### config.mk
export PLATFORM = asap7
export DESIGN_NAME = timing_ctrl_gen
export DESIGN_NICKNAME = d
export VERILOG_FILES = /design/src/rtl/timing_ctrl_gen_pkg.sv /design/src/rtl/dec_onehot.sv /design/src/rtl/timing_ctrl_gen.sv
export SDC_FILE = /design/constraint.sdc
export NUM_CORES = 1
export LEC_CHECK = 0
export ABC_AREA = 0
export BUFFER_PORTS_ARGS = -buffer_cell BUFx3_ASAP7_75t_R
export CAP_MARGIN = 20
export CORE_MARGIN = 1.5
export CORE_UTILIZATION = 51
export CORNER = BC
export CTS_CLUSTER_DIAMETER = 10
export DETAILED_ROUTE_END_ITERATION = 16
export GPL_TIMING_DRIVEN = 0
export HOLD_SLACK_MARGIN = 10.0
export PLACE_DENSITY = 0.86
export SYNTH_ARGS = -nofsm -noshare
export SYNTH_HDL_FRONTEND = slang
export SYNTH_HIERARCHICAL = 1
export SYNTH_MINIMUM_KEEP_SIZE = 0
export SYNTH_SLANG_ARGS = --single-unit
### constraint.sdc
# times in ps, capacitances in fF
create_clock -name clk -period 350 [get_ports clk]
set_input_delay 70 -clock clk [delete_from_list [all_inputs] [get_ports clk]]
set_output_delay 70 -clock clk [all_outputs]
set_load 5 [all_outputs]
### src/rtl/timing_ctrl_gen_pkg.sv
// Shared constants and sizing helper for the timing/control generator.
package timing_ctrl_gen_pkg;

    localparam int SC_W_DEF = 4;
    localparam int OP_W_DEF = 3;

    // Width of a one-hot bus that decodes a w-bit value.
    function automatic int pow2(input int w);
        return 1 << w;
    endfunction

endpackage

### src/rtl/dec_onehot.sv
// Combinational W-to-2**W one-hot decoder.
module dec_onehot
    import timing_ctrl_gen_pkg::*;
#(
    parameter int W = 4
) (
    input  logic [W-1:0]       sel,
    output logic [pow2(W)-1:0] onehot
);

    always_comb begin
        // NOTE: every always_comb output gets a default first so no path leaves it unassigned (no latch).
        onehot      = '0;
        onehot[sel] = 1'b1;
    end

endmodule

### src/rtl/timing_ctrl_gen.sv
// Sequence counter with one-hot timing outputs, wrap pulse and latched opcode/indirect decode.
module timing_ctrl_gen
    import timing_ctrl_gen_pkg::*;
#(
    parameter int SC_W = SC_W_DEF,
    parameter int OP_W = OP_W_DEF,
    parameter int TERM = (1 << SC_W) - 1
) (
    input  logic                  clk,
    input  logic                  rst_n,
    input  logic                  sc_inc,
    input  logic                  sc_clr,
    input  logic                  ir_load,
    input  logic [OP_W-1:0]       ir_op,
    input  logic                  ir_i,
    output logic [SC_W-1:0]       sc,
    output logic [pow2(SC_W)-1:0] t,
    output logic [pow2(OP_W)-1:0] d,
    output logic                  i_flag,
    output logic                  wrap
);

    if (TERM >= (1 << SC_W) || TERM == 0) begin : g_bad_term
        $error("timing_ctrl_gen: TERM must be in 1 .. 2**SC_W-1");
    end

    localparam logic [SC_W-1:0] TERM_SC = SC_W'(TERM);

    logic [SC_W-1:0]       sc_next;
    logic                  wrap_next;
    logic [OP_W-1:0]       op_q;
    logic                  i_q;
    logic                  ir_valid;
    logic [pow2(OP_W)-1:0] d_raw;

    // Clear beats increment; only a plain increment at TERM produces a wrap.
    always_comb begin
        sc_next   = sc;
        wrap_next = 1'b0;
        if (sc_clr) begin
            sc_next = '0;
        end else if (sc_inc) begin
            if (sc == TERM_SC) begin
                sc_next   = '0;
                wrap_next = 1'b1;
            end else begin
                sc_next = sc + SC_W'(1);
            end
        end
    end

    always_ff @(posedge clk) begin
        // NOTE: sequential state uses non-blocking assignments so every register samples pre-edge values.
        if (!rst_n) begin
            sc       <= '0;
            wrap     <= 1'b0;
            op_q     <= '0;
            i_q      <= 1'b0;
            ir_valid <= 1'b0;
        end else begin
            sc   <= sc_next;
            wrap <= wrap_next;
            if (ir_load) begin
                op_q     <= ir_op;
                i_q      <= ir_i;
                ir_valid <= 1'b1;
            end
        end
    end

    dec_onehot #(.W(SC_W)) u_dec_t (
        .sel    (sc),
        .onehot (t)
    );

    dec_onehot #(.W(OP_W)) u_dec_d (
        .sel    (op_q),
        .onehot (d_raw)
    );

    assign d      = ir_valid ? d_raw : '0;
    assign i_flag = ir_valid & i_q;

endmodule
### asap7_excerpts/config.mk
# Some lines of asap7/config.mk
# A value set with ?= is a default, which the design's own settings replace.
export DONT_USE_CELLS          = *x1p*_ASAP7* *xp*_ASAP7*
export DONT_USE_CELLS          += SDF* ICG*
export IO_PLACER_H             ?= M4
export IO_PLACER_V             ?= M5
export PLACE_DENSITY ?= 0.60
export MIN_ROUTING_LAYER       ?= M2
export MIN_CLK_ROUTING_LAYER   ?= M4
export MAX_ROUTING_LAYER       ?= M7
### asap7_excerpts/tech.lef
# Some lines of asap7/lef/asap7_tech_1x_201209.lef
LAYER M1
  TYPE ROUTING ;
  DIRECTION VERTICAL ;
  PITCH 0.036 ;
  WIDTH 0.018 ;
END M1
LAYER M2
  TYPE ROUTING ;
  DIRECTION HORIZONTAL ;
  WIDTH 0.018 ;
  PITCH 0.045 0.036 ;
END M2
LAYER M3
  TYPE ROUTING ;
  DIRECTION VERTICAL ;
  PITCH 0.036 ;
  WIDTH 0.018 ;
END M3
LAYER M4
  TYPE ROUTING ;
  DIRECTION HORIZONTAL ;
  PITCH 0.048 ;
  WIDTH 0.024 ;
END M4
LAYER M5
  TYPE ROUTING ;
  DIRECTION VERTICAL ;
  PITCH 0.048 ;
  WIDTH 0.024 ;
END M5
LAYER M6
  TYPE ROUTING ;
  DIRECTION HORIZONTAL ;
  PITCH 0.064 ;
  WIDTH 0.032 ;
END M6
LAYER M7
  TYPE ROUTING ;
  DIRECTION VERTICAL ;
  PITCH 0.064 ;
  WIDTH 0.032 ;
  TYPE ROUTING ;
  DIRECTION VERTICAL ;
END M7
# Some lines of asap7/lef/asap7sc7p5t_28_R_1x_220121a.lef
SITE asap7sc7p5t
  CLASS CORE ;
  SIZE 0.054 BY 0.270 ;
END asap7sc7p5t
### asap7_excerpts/setRC.tcl
# Some lines of asap7/setRC.tcl
# kohm/um and fF/um, for estimates until the routed wires are extracted.
set_layer_rc -layer M2 -resistance 4.62311E-02 -capacitance 1.84542E-01
set_layer_rc -layer M3 -resistance 3.63251E-02 -capacitance 1.53955E-01
set_layer_rc -layer M4 -resistance 2.03083E-02 -capacitance 1.89434E-01
set_layer_rc -layer M5 -resistance 1.93005E-02 -capacitance 1.71593E-01
set_layer_rc -layer M6 -resistance 1.18619E-02 -capacitance 1.76146E-01
set_layer_rc -layer M7 -resistance 1.25311E-02 -capacitance 1.47030E-01
set_wire_rc -signal -resistance 3.23151E-02 -capacitance 1.73323E-01
set_wire_rc -clock -resistance 5.13971E-02 -capacitance 1.44549E-01
### asap7_excerpts/cells.lib
/* Parts of the Liberty data used for synthesis and timing (excerpt, values as in the source).
   Cells: for some kinds of gate, the type with the most instances after synthesis of the first run.
   Some cells of the worst setup path after layout of the first run are included. Some of that
   path's arcs have their delay table, with only the index points near the path's slews and loads.
   Units and nominal conditions, the same in each file, are given once. Everything else is left out.
   */
/* asap7/lib/NLDM/asap7sc7p5t_INVBUF_RVT_FF_nldm_220122.lib.gz */
library (asap7sc7p5t_INVBUF_RVT_FF_nldm_211120) {
  delay_model : table_lookup;
  capacitive_load_unit (1,ff);
  leakage_power_unit : "1pW";
  time_unit : "1ps";
  voltage_unit : "1V";
  input_threshold_pct_fall : 50;
  input_threshold_pct_rise : 50;
  nom_temperature : 0;
  nom_voltage : 0.77;
  output_threshold_pct_fall : 50;
  output_threshold_pct_rise : 50;
  slew_lower_threshold_pct_fall : 10;
  slew_lower_threshold_pct_rise : 10;
  slew_upper_threshold_pct_fall : 90;
  slew_upper_threshold_pct_rise : 90;
  operating_conditions (PVT_0P77V_0C) {
    process : 1;
    temperature : 0;
    voltage : 0.77;
  }
  lu_table_template (delay_template_7x7_x1) {
    variable_1 : input_net_transition;
    variable_2 : total_output_net_capacitance;
  }
  cell (BUFx3_ASAP7_75t_R) {
    area : 0.08748;
    pin (Y) {
      direction : output;
      function : "A";
      timing () {
        related_pin : "A";
        timing_sense : positive_unate;
        timing_type : combinational;
        cell_rise (delay_template_7x7_x1) {
          index_1 ("5, 10, 20");
          index_2 ("2.88, 5.76, 11.52");
          values ( \
            "13.2707, 16.1685, 21.4832", \
            "14.7776, 17.6644, 22.9715", \
            "17.495, 20.3944, 25.6585" \
          );
        }
      }
    }
    pin (A) {
      direction : input;
      capacitance : 0.693513;
    }
  }
  cell (BUFx6f_ASAP7_75t_R) {
    area : 0.1458;
    pin (Y) {
      direction : output;
      function : "A";
      timing () {
        related_pin : "A";
        timing_sense : positive_unate;
        timing_type : combinational;
        cell_fall (delay_template_7x7_x1) {
          index_1 ("10, 20, 40");
          index_2 ("2.88, 5.76, 11.52, 23.04");
          values ( \
            "13.3651, 14.9841, 17.745, 22.5971", \
            "16.4406, 18.0847, 20.795, 25.6444", \
            "20.8547, 22.59, 25.426, 30.38" \
          );
        }
      }
    }
    pin (A) {
      direction : input;
      capacitance : 1.33316;
    }
  }
  cell (INVx3_ASAP7_75t_R) {
    area : 0.0729;
    leakage_power () {
      value : 97.8486;
    }
    pin (Y) {
      direction : output;
      function : "!A";
      timing () {
        related_pin : "A";
        timing_sense : negative_unate;
        timing_type : combinational;
        cell_rise (delay_template_7x7_x1) {
          index_1 ("10, 20");
          index_2 ("2.88, 5.76");
          values ( \
            "7.24391, 9.95335", \
            "9.47072, 13.0249" \
          );
        }
      }
    }
    pin (A) {
      direction : input;
      capacitance : 1.95945;
    }
  }
  cell (INVx5_ASAP7_75t_R) {
    area : 0.10206;
    pin (Y) {
      direction : output;
      function : "!A";
      timing () {
        related_pin : "A";
        timing_sense : negative_unate;
        timing_type : combinational;
        cell_fall (delay_template_7x7_x1) {
          index_1 ("40, 80");
          index_2 ("5.76, 11.52");
          values ( \
            "11.4463, 16.4159", \
            "14.3484, 21.0467" \
          );
        }
      }
    }
    pin (A) {
      direction : input;
      capacitance : 3.22842;
    }
  }
}
/* asap7/lib/NLDM/asap7sc7p5t_SIMPLE_RVT_FF_nldm_211120.lib.gz */
library (asap7sc7p5t_SIMPLE_RVT_FF_nldm_250407) {
  lu_table_template (delay_template_7x7) {
    variable_1 : input_net_transition;
    variable_2 : total_output_net_capacitance;
  }
  cell (AND3x2_ASAP7_75t_R) {
    area : 0.10206;
    cell_leakage_power : 87.8077;
    leakage_power () {
      value : 87.8077;
    }
    pin (Y) {
      direction : output;
      function : "(A * B * C)";
    }
    pin (A) {
      direction : input;
      capacitance : 0.654126;
    }
    pin (B) {
      direction : input;
      capacitance : 0.612335;
    }
    pin (C) {
      direction : input;
      capacitance : 0.645518;
    }
  }
  cell (AND4x2_ASAP7_75t_R) {
    area : 0.11664;
    pin (Y) {
      direction : output;
      function : "(A * B * C * D)";
      timing () {
        related_pin : "B";
        timing_sense : positive_unate;
        timing_type : combinational;
        cell_rise (delay_template_7x7) {
          index_1 ("10, 20, 40");
          index_2 ("1.44, 2.88, 5.76");
          values ( \
            "26.0284, 29.3006, 34.6245", \
            "28.0405, 31.3066, 36.6259", \
            "31.7898, 35.1173, 40.4947" \
          );
        }
      }
    }
    pin (A) {
      direction : input;
      capacitance : 0.656848;
    }
    pin (B) {
      direction : input;
      capacitance : 0.613642;
    }
    pin (C) {
      direction : input;
      capacitance : 0.611367;
    }
    pin (D) {
      direction : input;
      capacitance : 0.629098;
    }
  }
}
/* asap7/lib/NLDM/asap7sc7p5t_SEQ_RVT_FF_nldm_220123.lib */
library (asap7sc7p5t_SEQ_RVT_FF_nldm_220123) {
  lu_table_template (delay_template_7x7) {
    variable_1 : input_net_transition;
    variable_2 : total_output_net_capacitance;
  }
  cell (DFFHQNx1_ASAP7_75t_R) {
    area : 0.2916;
    leakage_power () {
      value : 150.698;
    }
    pin (QN) {
      direction : output;
      function : "IQN";
      timing () {
        related_pin : "CLK";
        timing_sense : non_unate;
        timing_type : rising_edge;
        cell_rise (delay_template_7x7) {
          index_1 ("10, 20, 40");
          index_2 ("5.76, 11.52");
          values ( \
            "53.2093, 69.1807", \
            "55.7888, 71.7458", \
            "59.4977, 75.4545" \
          );
        }
      }
    }
    pin (CLK) {
      direction : input;
      capacitance : 0.52201;
    }
    pin (D) {
      direction : input;
      capacitance : 0.62135;
    }
    ff (IQN,IQNN) {
      clocked_on : "CLK";
      next_state : "!D";
    }
  }
}
After elaboration in Yosys (flattened, before gate mapping)
Index checks and enable logic that the tools add are counted.
{"block": "op_classes", "n_addsub": 1, "bitwise_logic": 3, "muxes": 7, "reduce_logical": 4, "n_eq_ne": 1, "n_lt_le_gt_ge": 4}
{"cell": "2-to-1 mux 8 bit", "n": 1}
{"cell": "< comparator 4 x 5 -> 1 bit (second input constant)", "n": 1}
{"cell": "adder 4 x 1 -> 4 bit (second input constant)", "n": 1}
{"cell": "demux 1 bit (select 4 bit)", "n": 1}
{"cell": "equality test 4 bit (second input constant)", "n": 1}
{"cell": ">= comparator 4 x 1 -> 1 bit (second input constant)", "n": 1}
{"cell": "< comparator 3 x 4 -> 1 bit (second input constant)", "n": 1}
{"cell": "2-to-1 mux 4 bit", "n": 1}
{"cell": "demux 1 bit (select 3 bit)", "n": 1}
{"cell": ">= comparator 3 x 1 -> 1 bit (second input constant)", "n": 1}
{"cell": "2-to-1 mux 1 bit", "n": 3}
{"cell": "OR reduction 3 bit", "n": 1}
{"cell": "logical AND 1 bit", "n": 2}
{"cell": "NOT 1 bit", "n": 2}
{"cell": "OR reduction 2 bit", "n": 1}
{"cell": "bitwise AND 1 bit", "n": 1}
{"block": "word_totals", "elab_cells": 25, "ff_bits": 10, "in_bits": 9, "out_inout_bits": 30}

Logic depth before layout (Yosys ltp)
Gate-level depths: netlist of the first run.
{"block": "logic_depth", "word_depth": 5, "mapped_depth": 4, "mapped_depth_nobuf": 4}

Hierarchy
Netlist of the first run, hierarchy kept.
{"mod": "timing_ctrl_gen", "cells_per_inst": 54, "area_per_inst_um2": 7.071, "instances": 1}
{"mod": "dec_onehot at u_dec_t", "cells_per_inst": 26, "area_per_inst_um2": 2.931, "instances": 1}
{"mod": "dec_onehot at u_dec_d", "cells_per_inst": 12, "area_per_inst_um2": 1.137, "instances": 1}

Least setup slack after synthesis of the first run
No wires, ideal clock.
{"block": "synth_path", "kind": "register -> output", "startpoint": "register sc[0]", "endpoint": "output t[10]", "required_time_ps": 280.0, "slack_ps": 155.8, "t_arrival_ps": 124.2, "n_path_buf": 1, "stages_incl_launch_ff": 5, "cell_sequence": "DFFHQNx1 -> INVx5 -> BUFx6f -> INVx3 -> AND4x2"}
{"block": "synth_between", "elab_chain_len": 4, "word_cells_on_any_way": 5, "classes_between": "order compare: 2; mux: 2; reduce/logical: 1"}
{"element": "from (decl)", "line": "timing_ctrl_gen.sv:16", "rtl": "output logic [SC_W-1:0] sc,"}
{"element": "from (signal assigned)", "line": "timing_ctrl_gen.sv:61", "rtl": "sc <= sc_next;"}
{"element": "< comparator 4 x 5 -> 1 bit (not written as such) / >= comparator 4 x 1 -> 1 bit (equally long branches)", "line": "dec_onehot.sv:14", "rtl": "onehot[sel] = 1'b1;"}
{"element": "logical AND 1 bit (not written as such)", "line": "dec_onehot.sv:14"}
{"element": "2-to-1 mux 1 bit (not written as such)", "line": "dec_onehot.sv:14"}
{"element": "demux 1 bit (select 4 bit) (*)", "line": "dec_onehot.sv:14"}
{"element": "to (decl)", "line": "timing_ctrl_gen.sv:17", "rtl": "output logic [pow2(SC_W)-1:0] t,"}
Mark *: on every way between the ends. The rest lies on a longest branch, timed or not.

Worst setup path in the final report of the first run
Ends and elaborated chain as after synthesis.

Cells and area after synthesis of the first run, for the excerpt's cell types
{"cell": "AND3x2", "n": 13, "total_area_um2": 1.327}
{"cell": "DFFHQNx1", "n": 10, "total_area_um2": 2.916}
{"cell": "AND4x2", "n": 9, "total_area_um2": 1.050}
{"cell": "INVx3", "n": 6, "total_area_um2": 0.437}
{"cell": "BUFx6f", "n": 4, "total_area_um2": 0.583}
{"cell": "INVx5", "n": 1, "total_area_um2": 0.102}
{"cell": "types not in the excerpt (18)", "n": 49, "total_area_um2": 4.724}
{"cell": "all cells", "n": 92, "total_area_um2": 11.139}

Worst setup path after layout of the first run, arc by arc
Extracted parasitics: loads include the wires, and delays are computed at the effective capacitance, not at the whole load.
{"block": "layout_path_start", "kind": "register -> output", "launch_clock_arrival_ps": 29.2}
{"cell": "DFFHQNx1", "pins": "CLK to QN", "edges": "rise to rise", "input_wire_delay_ps": 0.0, "input_transition_ps": 14.7, "fanout": 5, "load_fF": 6.06, "arc_delay_ps": 55.0, "out_arrival_ps": 84.2}
{"cell": "INVx5", "pins": "A to Y", "edges": "rise to fall", "input_wire_delay_ps": 0.5, "input_transition_ps": 44.8, "fanout": 7, "load_fF": 7.04, "arc_delay_ps": 12.5, "out_arrival_ps": 97.3}
{"cell": "BUFx6f", "pins": "A to Y", "edges": "fall to fall", "input_wire_delay_ps": 0.9, "input_transition_ps": 17.7, "fanout": 10, "load_fF": 9.88, "arc_delay_ps": 18.7, "out_arrival_ps": 116.9}
{"cell": "INVx3", "pins": "A to Y", "edges": "fall to rise", "input_wire_delay_ps": 1.6, "input_transition_ps": 14.0, "fanout": 4, "load_fF": 3.02, "arc_delay_ps": 8.2, "out_arrival_ps": 126.7}
{"cell": "AND4x2", "pins": "B to Y", "edges": "rise to rise", "input_wire_delay_ps": 0.3, "input_transition_ps": 10.1, "fanout": 1, "load_fF": 0.82, "arc_delay_ps": 24.6, "out_arrival_ps": 151.6}
{"cell": "BUFx3", "pins": "A to Y", "edges": "rise to rise", "input_wire_delay_ps": 0.1, "input_transition_ps": 9.7, "fanout": 1, "load_fF": 5.19, "arc_delay_ps": 16.8, "out_arrival_ps": 168.4}
{"block": "layout_path_end", "t_arrival_ps": 168.9, "required_time_ps": 280.0, "slack_ps": 111.1}

==> results of run 1 <==
worst min-delay path: stages (launching register included):
cell and delay [ps]:
DFFHQNx1 40, INVx2 9, AND5x1 17
power by group:
| group | leakage (uW) | switching (uW) | internal (uW) |
|---|---|---|---|
| combinational | 0.0104 | 14.3 | 12.2 |
| clock | 0.000217 | 15.7 | 18.3 |
| sequential | 0.00162 | 1.72 | 44.8 |
| total | 0.0122 | 31.7 | 75.4 |
flip-flops by register name (all words and copies together) (netlist names):
name      count
sc            4
op_q          3
i_q           1
ir_valid      1
wrap          1
placed cells by master (no fill, tap or decap):
master	count
AND2x2	9
AND2x4	1
AND3x1	2
AND3x2	13
AND3x4	1
AND4x2	9
AND5x1	1
AO21x1	1
AO31x2	2
BUFx2	3
BUFx3	38
BUFx4f	1
BUFx6f	4
DFFHQNx1	10
INVx1	5
INVx2	6
INVx3	6
INVx4	2
INVx5	1
NAND2x1	4
NOR2x1	2
NOR2x2	2
OA211x2	5
OA21x2	2
OR3x1	2
OR4x1	1
OR5x1	1
how the worst max path moves through the flow:
stage               endpoint  slack (ps)  depth (start not counted)
global route           t[14]         108                          5
CTS                    t[14]         113                          5
detailed placement      t[6]         147                          5
finish                 t[10]         111                          5
global placement       t[10]         148                          5
floorplan              t[10]         156                          4
logic make-up after synthesis:
| group | Yosys count |
|---|---|
| simple gates | 48 |
| buf+inv | 24 |
| flops | 10 |
| compound gates | 10 |
layout make-up:
type / count / area [um^2]
Buffer: 4 / 0.583
Multi-Input combinational cell: 58 / 6.36
Sequential cell: 10 / 2.92
Clock buffer: 4 / 0.335
Fill cell: 121 / 4.33
Inverter: 20 / 1.28
Tap cell: 32 / 0.933
Timing Repair Buffer: 38 / 3.32
per-stage QoR:
stage	hold slack [ps]	cell area, um^2	cells
floorplan	55.4	11.1	92
finish	52.4	15.7	166
global route	53.4	15.7	166
global placement	53.7	15.4	162
CTS	52.6	15.7	166
detailed placement	53.8	15.4	162
routing by layer:
| metal | part of all wire, % | up-vias | track usage, % |
|---|---|---|---|
| M3 | 49 | 70 | 11.4 |
| M2 | 33 | 471 | 9.68 |
| M6 | 0 | 0 | 0 |
| M1 | - | 396 | - |
| M4 | 9.3 | 27 | 1.83 |
| M7 | 0 | - | 0 |
| M5 | 8.5 | 0 | 2.87 |
==> results_dict.tcl, run 1 <==
set metrics [dict create \
    yosysTopAreaCell "DFFHQNx1" \
    ys.flop_type "DFFHQNx1" \
    core-area_um2 20.1 \
    drt-wirelength-per-cell_um 1.48 \
    cap_violations 0 \
    crit_fanout 10 \
    synth_cells 92 \
    start_kind "flip-flop" \
    h-tree-depth 1 \
    hold_start "sc[3]$_SDFFE_PP0P_" \
    setup_slack_ps 111 \
    fin_crit_ps 239 \
    io_buffers 38 \
    place.gp.congestion 0.490 \
    grt_max_degree 11 \
    dr.pass1.iters 2 \
    netlist_top_cells_area "DFFHQNx1 (26%), AND3x2 (12%), AND4x2 (9.4%)" \
    cts_resized 0 \
    die_h_um 7.67 \
    fin_worst_skew_ps 1.27 \
    worstReg2RegEnd "sc[2]$_SDFFE_PP0P_" \
    syn_nets 101 \
    ios 39 \
    cts_buffers 3 \
    syn_to_final_growth_pct 41.2 \
    worstPathRequired_ps 280 \
    initial_core_util_pct 55.5 \
    synth_comb_area_leader "simple AND/OR/NAND/NOR gates" \
    grt_pass1_vias 944 \
    cts_sinks 10 \
    nets 144 \
    m2Wirelength_um 81 \
    grt_overflow 0 \
    cts_root_buffer "BUFx2" \
    cp_num_buf_inv 4 \
    rows 16 \
    grt_first_pass_wirelength_um 410 \
    synthAdderAreaFrac_pct 0 \
    power_density_nw_per_um2 6800 \
    finalSetupViolCount 0 \
    p_total_uw 107 \
    setup_tns_ps 0 \
    wl_m3_um 120 \
    reg2reg_depth 3 \
    worst_pin_slew_ps 44.8 \
    clk_latency_ps 29 \
    synth_commonest_cells "AND3x2 (13), DFFHQNx1 (10), AND2x2 (9), AND4x2 (9)" \
    status "finished, final reports clean" \
    synth_xor_area_share_pct 0 \
    synth_area_per_cell_um2 0.121 \
    vias_per_cell 5.81 \
    seq_area_frac_synth_pct 26.2 \
    n_antenna_cell 0 \
    routed_wirelength_um 246 \
    synth_top_area_share_pct 26.2 \
    die_x_um 7.67 \
    synth_seq_cells 10 \
    hold_path_depth 2 \
    period_share_pct 68.3 \
    route.detailed.drc 0 \
    clk_path_buf_depth 2 \
    synth.distinct_cells 24 \
    place_ws_ps 147 \
    rsz0062_at_grt "false" \
    synth.most_common_cell "AND3x2" \
    p_leak_uw 0.0122 \
    synthArstFlopShare_pct 0 \
    die-area_um2 58.9 \
    slew_headroom_pct 86.0 \
    clkSlewWorstSetupHoldPaths_ps 15 \
    drive_above_1_share_pct 78.4 \
    max_freq_mhz 4190 \
    cpLargestDelayFamily "buffers and inverters" \
    cts-hold-fix-buffers 0 \
    crit_path_cell_trace "INVx5 > BUFx6f > INVx3 > AND4x2 > BUFx3" \
    ff2ff_setup_slack_ps 236 \
    timing.final.hold_violations 0 \
    r2r-start "sc[0]$_SDFFE_PP0P_" \
    synth-compound-area-share_pct 12.0 \
    synthesis.area_um2 11.1 \
    yosys_warnings 34 \
    crit_arrival_ps 169 \
    fin_util_pct 78.4 \
    path_class "flip-flop to primary output" \
    cts_tree "done" \
    final_antenna_net_count 0 \
    hp-class "flip-flop to flip-flop" \
    hold_end "wrap$_SDFF_PP0_" \
    post-dp-hpwl_um 205 \
    cp_slowest_stage_delay_ps 55 \
    dr_wl_m4_um 23 \
    crit_start "sc[0]$_SDFFE_PP0P_" \
    slew_violations 0 \
    vias 964 \
    crit_path_end_kind "primary output" \
    peakVddDrop_mv 1.91 \
    synthSimpleGateAreaFrac_pct 45.0 \
    drt-initial-drc-count 30 \
    cts_setup_buffers 0 \
    grtUsageTotal_pct 5.32 \
    slowest_stage "DFFHQNx1" \
]
Power figures use the tool's default switching activity.
==> run 2: changes to the inputs <==
--- a/config.mk
+++ b/config.mk
@@ -9,13 +9,13 @@
 export BUFFER_PORTS_ARGS = -buffer_cell BUFx3_ASAP7_75t_R
 export CAP_MARGIN = 20
 export CORE_MARGIN = 1.5
-export CORE_UTILIZATION = 51
+export CORE_UTILIZATION = 43
 export CORNER = BC
 export CTS_CLUSTER_DIAMETER = 10
 export DETAILED_ROUTE_END_ITERATION = 16
 export GPL_TIMING_DRIVEN = 0
 export HOLD_SLACK_MARGIN = 10.0
-export PLACE_DENSITY = 0.86
+export PLACE_DENSITY = 0.77
 export SYNTH_ARGS = -nofsm -noshare
 export SYNTH_HDL_FRONTEND = slang
 export SYNTH_HIERARCHICAL = 1
==> constraint.sdc (replaced) <==
# times in ps, capacitances in fF
create_clock -name clk -period 193 [get_ports clk]
set_input_delay 38.6 -clock clk [delete_from_list [all_inputs] [get_ports clk]]
set_output_delay 38.6 -clock clk [all_outputs]
set_load 5 [all_outputs]
==> run 2 against run 1 <==
  * Non-clock buffer count rose by 5
  * Largest cell class unchanged
  * Power up 84%
  * Highest routed layer unchanged
  * Flip-flop and latch count did not move
==> results_dict.tcl, run 2 (synthesized netlist as in run 1, its figures left out) <==
set metrics [dict create \
    mostFrequentLayoutCell "BUFx3" \
    hp-class "primary input to flip-flop" \
    ios 39 \
    h-tree-depth 1 \
    n_antenna_cell 0 \
    slew_headroom_pct 87.2 \
    fin_cells 176 \
    dr.pass1.iters 2 \
    post-dp-hpwl_um 205 \
    status "finished, final reports clean" \
    p_total_uw 197 \
    cts_root_buffer "BUFx2" \
    seq_area_um2 2.96 \
    fin_worst_skew_ps 1.82 \
    cp_slowest_stage_delay_ps 42 \
    fin_crit_ps 189 \
    grt_overflow 0 \
    vias 995 \
    nets 150 \
    m2Wirelength_um 93 \
    drt-wirelength-per-cell_um 1.51 \
    dp_cells 166 \
    rsz0062_at_grt "true" \
    drive_above_1_share_pct 82.9 \
    reg_top3 "sc: 4 flops, op_q: 3 flops" \
    cts_sinks 10 \
    clkSlewWorstSetupHoldPaths_ps 15 \
    route.detailed.drc 0 \
    drt-initial-drc-count 26 \
    n_fill_cell 151 \
    wl_m3_um 124 \
    rows 18 \
    cts_buffers 3 \
    grt_first_pass_wirelength_um 430 \
    clk_path_buf_depth 2 \
    start_kind "flip-flop" \
    vias_per_cell 5.65 \
    cap_violations 0 \
    die-area_um2 65.4 \
    ff2ff_setup_slack_ps 57 \
    grt_max_degree 17 \
    max_freq_mhz 5290 \
    power_density_nw_per_um2 11900 \
    initial_core_util_pct 45.2 \
    regMostFlops "sc" \
    slew_violations 0 \
    multi_input_area_um2 6.36 \
    routed_wirelength_um 266 \
    clk_latency_ps 30 \
    crit_path_cell_trace "INVx2 > BUFx6f > INVx4 > AND4x2 > BUFx6f" \
    timing.final.hold_violations 0 \
    place.gp.congestion 0.494 \
    p_leak_uw 0.0131 \
    io_buffers 38 \
    crit_arrival_ps 151 \
    worstPathRequired_ps 154 \
    cts_tree "done" \
    cpMostUsedCell "BUFx6f" \
    path_class "flip-flop to primary output" \
    peakVddDrop_mv 5.37 \
    syn_to_final_growth_pct 48.3 \
    slowest_stage "DFFHQNx1" \
    worst_pin_slew_ps 40.9 \
    final_antenna_net_count 0 \
    dr_wl_m4_um 28 \
    grtUsageTotal_pct 4.98 \
    top_layer_used "M5" \
    die_h_um 8.09 \
    cts-hold-fix-buffers 0 \
    largest_register_ffs 4 \
    crit_path_end_kind "primary output" \
    finalSetupViolCount 0 \
    core-area_um2 24.7 \
    crit_fanout 5 \
    die_x_um 8.09 \
    final_cell_mix "BUFx3 (40), AND3x2 (13), INVx2 (9), AND2x2 (9), AND4x2 (9)" \
    period_share_pct 98.0 \
    grt_pass1_vias 930 \
]
-- run 2: final cells by class --
type | instances | share of cell area, %
Sequential cell | 10 | 17.9
Inverter | 20 | 8.03
Timing Repair Buffer | 46 | 26.0
Clock buffer | 4 | 2.03
Timing Repair inverter | 1 | 0.265
Buffer | 1 | 0.883
Tap cell | 36 | 6.35
Multi-Input combinational cell | 58 | 38.5
-- run 2: critical path, delay by kind of cell (launching register included) --
kind                   cells  cell delay [ps]
buffers and inverters      4               50
AND/OR/NAND/NOR            1               27
flip-flops                 1               42
-- run 2: timing repair --
action	4_1_cts	5_1_grt
cloned	1	1
gates resized for setup	5	11
setup buffers	3	4
endpoints found under the setup margin	22	18
-- run 2: stage by stage --
step | hold slack (ps) | setup WS (ps) | util, % | cell area [um^2] | TNS, ps
3_3_place_gp | 54.4 | 22.1 | 62.9 | 15.5 | 0
4_1_cts | 21.9 | 0.0269 | 64.6 | 15.9 | 0
3_5_place_dp | 54.3 | 21.4 | 62.9 | 15.5 | 0
2_1_floorplan | 38.8 | 30.2 | - | 11.1 | 0
5_1_grt | 21.1 | -1.77 | 67.0 | 16.5 | -3.41
6_report | 22.4 | 3.87 | 67.0 | 16.5 | 0
-- run 2: final timing paths --
kind,depth (start not counted),endpoint,start
max,5,t[5],sc[3]$_SDFFE_PP0P_
min,2,ir_valid$_SDFFE_PN0P_,rst_n
max reg2reg,4,sc[2]$_SDFFE_PP0P_,sc[2]$_SDFFE_PP0P_
min reg2reg,2,i_q$_SDFFE_PN0P_,i_q$_SDFFE_PN0P_
-- run 2: power by group --
part	leakage [uW]	internal, uW	switching (uW)
Sequential	0.00175	81.4	3.04
Combinational	0.0112	23.3	26.5
Clock	0.000217	33.3	29.5
-- run 2: metal layers --
metal  global-route usage (%)  vias to the layer above
M3                       9.27                       64
M6                          0                        0
M4                       2.52                       30
M5                       3.06                        0
M2                       9.67                      493
M7                          0                        -
M1                          -                      408
==> run 3: changes to the inputs <==
--- a/config.mk
+++ b/config.mk
@@ -16,6 +16,7 @@
 export GPL_TIMING_DRIVEN = 0
 export HOLD_SLACK_MARGIN = 10.0
 export PLACE_DENSITY = 0.77
+export RECOVER_POWER = 50
 export SYNTH_ARGS = -nofsm -noshare
 export SYNTH_HDL_FRONTEND = slang
 export SYNTH_HIERARCHICAL = 1
==> run 3 against run 2 <==
  * Flip-flop and latch count is the same
  * Power increased by 0.15%
  * Non-clock buffer count stayed put
  * Sequential power about the same
  * Global-route usage stayed put
  * Design area about the same
  * First-iteration DRC count up 50%
  * Count of clock-buffer cells in the layout stayed put
  * Combinational power hardly changed
  * Worst setup slack worse by 0.11 ps
  * Clock power increased by 0.8%
  * Clock skew down 0.053 ps
  * Critical path type unchanged
  * Critical endpoint unchanged
  * Largest power group unchanged
==> results_dict.tcl, run 3 (synthesized netlist as in run 1, its figures left out) <==
set metrics [dict create \
    mostFrequentLayoutCell "BUFx3" \
    place.gp.congestion 0.494 \
    syn_to_final_growth_pct 48.2 \
    grt_overflow 0 \
    hp-class "primary input to flip-flop" \
    core-area_um2 24.7 \
    initial_core_util_pct 45.2 \
    rsz0062_at_grt "true" \
    crit_path_end_kind "primary output" \
    peakVddDrop_mv 5.37 \
    reg_top3 "sc: 4 flops, op_q: 3 flops" \
    io_buffers 38 \
    slowest_stage "DFFHQNx1" \
    finalSetupViolCount 0 \
    grtUsageTotal_pct 4.98 \
    drive_above_1_share_pct 82.9 \
    ios 39 \
    timing.final.hold_violations 0 \
    nets 150 \
    crit_path_cell_trace "INVx2 > BUFx6f > INVx4 > AND4x2 > BUFx6f" \
    status "finished, final reports clean" \
    period_share_pct 98.1 \
    route.detailed.drc 0 \
    rows 18 \
    setup_tns_ps 0 \
    hold_start "rst_n" \
    drt-initial-drc-count 39 \
    cts_root_buffer "BUFx2" \
    dr.pass1.iters 2 \
    cts_sinks 10 \
    cap_violations 0 \
    hold_path_depth 2 \
    fin_area_um2 16.5 \
    clkSlewWorstSetupHoldPaths_ps 15 \
    fin_crit_ps 189 \
    final_antenna_net_count 0 \
    slew_violations 0 \
    cts_tree "done" \
    crit_arrival_ps 151 \
    fin_util_pct 66.9 \
    cts-hold-fix-buffers 0 \
    worstPathRequired_ps 154 \
    place_area_um2 15.5 \
    drt-wirelength-per-cell_um 1.52 \
    timing.hold.ws_ps 22.3 \
    reg2reg_depth 4 \
    die_h_um 8.09 \
    crit_fanout 5 \
    power_density_nw_per_um2 12000 \
    worstReg2RegEnd "sc[2]$_SDFFE_PP0P_" \
    max_freq_mhz 5280 \
    cp_slowest_stage_delay_ps 42 \
    clk_latency_ps 30 \
    routed_wirelength_um 268 \
    cts_buffers 3 \
    n_antenna_cell 0 \
    vias_per_cell 5.50 \
    h-tree-depth 1 \
    cp.depth 5 \
    fin_worst_skew_ps 1.77 \
    worst_pin_slew_ps 40.9 \
    post-dp-hpwl_um 205 \
    p_total_uw 197 \
    start_kind "flip-flop" \
    hold_end "ir_valid$_SDFFE_PN0P_" \
    largest_register_ffs 4 \
    p_leak_uw 0.0131 \
    regMostFlops "sc" \
    clk_path_buf_depth 2 \
    cpMostUsedCell "BUFx6f" \
    final_cell_mix "BUFx3 (39), AND3x2 (13), INVx2 (9), AND2x2 (9), AND4x2 (9)" \
    r2r-start "sc[2]$_SDFFE_PP0P_" \
    die-area_um2 65.4 \
    ff2ff_setup_slack_ps 57 \
    die_x_um 8.09 \
    cp_num_buf_inv 4 \
    cpLargestDelayFamily "buffers and inverters" \
    grt_max_degree 17 \
    slew_headroom_pct 87.2 \
    path_class "flip-flop to primary output" \
    grt_pass1_vias 930 \
    grt_first_pass_wirelength_um 430 \
    vias 968 \
]
## run 3: per-layer routing
layer  share of wire (%)  track usage [%]  routed length, um
M2                    36             9.67                 97
M3                    46             9.27                123
M4                   9.3             2.52                 25
M5                   7.5             3.06                 20
M6                     0                0                  0
M7                     0                0                  0
## run 3: power by group
group	switching [uW]	internal, uW	leakage (uW)	total (uW)
sequential	3.02	81.4	0.00175	84.4
clock	29.9	33.3	0.000217	63.2
combinational	26.5	23.1	0.0111	49.7
## run 3: worst max-delay path by stage
| stage | from | end | slack [ps] |
|---|---|---|---|
| final | sc[3]$_SDFFE_PP0P_ | t[5] | 4 |
| after global placement | sc[0]$_SDFFE_PP0P_ | t[10] | 22 |
| after floorplan | sc[0]$_SDFFE_PP0P_ | t[10] | 30 |
| after CTS | sc[2]$_SDFFE_PP0P_ | t[11] | 0.03 |
| after detailed placement | sc[0]$_SDFFE_PP0P_ | t[14] | 21 |
| after global routing | sc[3]$_SDFFE_PP0P_ | t[5] | -2 |
## run 3: timing repair
item,4_1_cts,5_1_grt
gates resized for setup,5,11
setup buffers,3,4
setup endpoints to repair,22,18
cloned,1,1
## run 3: area by class of cell
| class | instances | area, um^2 |
|---|---|---|
| fill | 152 | 8.16 |
| timing repair buffer | 46 | 4.29 |
| multi-input combinational | 58 | 6.36 |
| timing repair inverter | 1 | 0.0437 |
| inverter | 20 | 1.33 |
| clock buffer | 4 | 0.335 |
| sequential | 10 | 2.96 |
| buffer | 1 | 0.146 |
| tap | 36 | 1.05 |
## run 3: worst register-to-register path, stage by stage (launching register included)
cell and delay (ps):
DFFHQNx2 53, INVx1 22, BUFx3 19, AO31x2 17, AND3x2 20
## run 3: metrics by stage
step | setup WS (ps) | std cells
after global placement | 22.1 | 166
after CTS | 0.0269 | 172
after detailed placement | 21.4 | 166
after floorplan | 30.2 | 92
after global routing | -1.77 | 176
final | 3.75 | 176
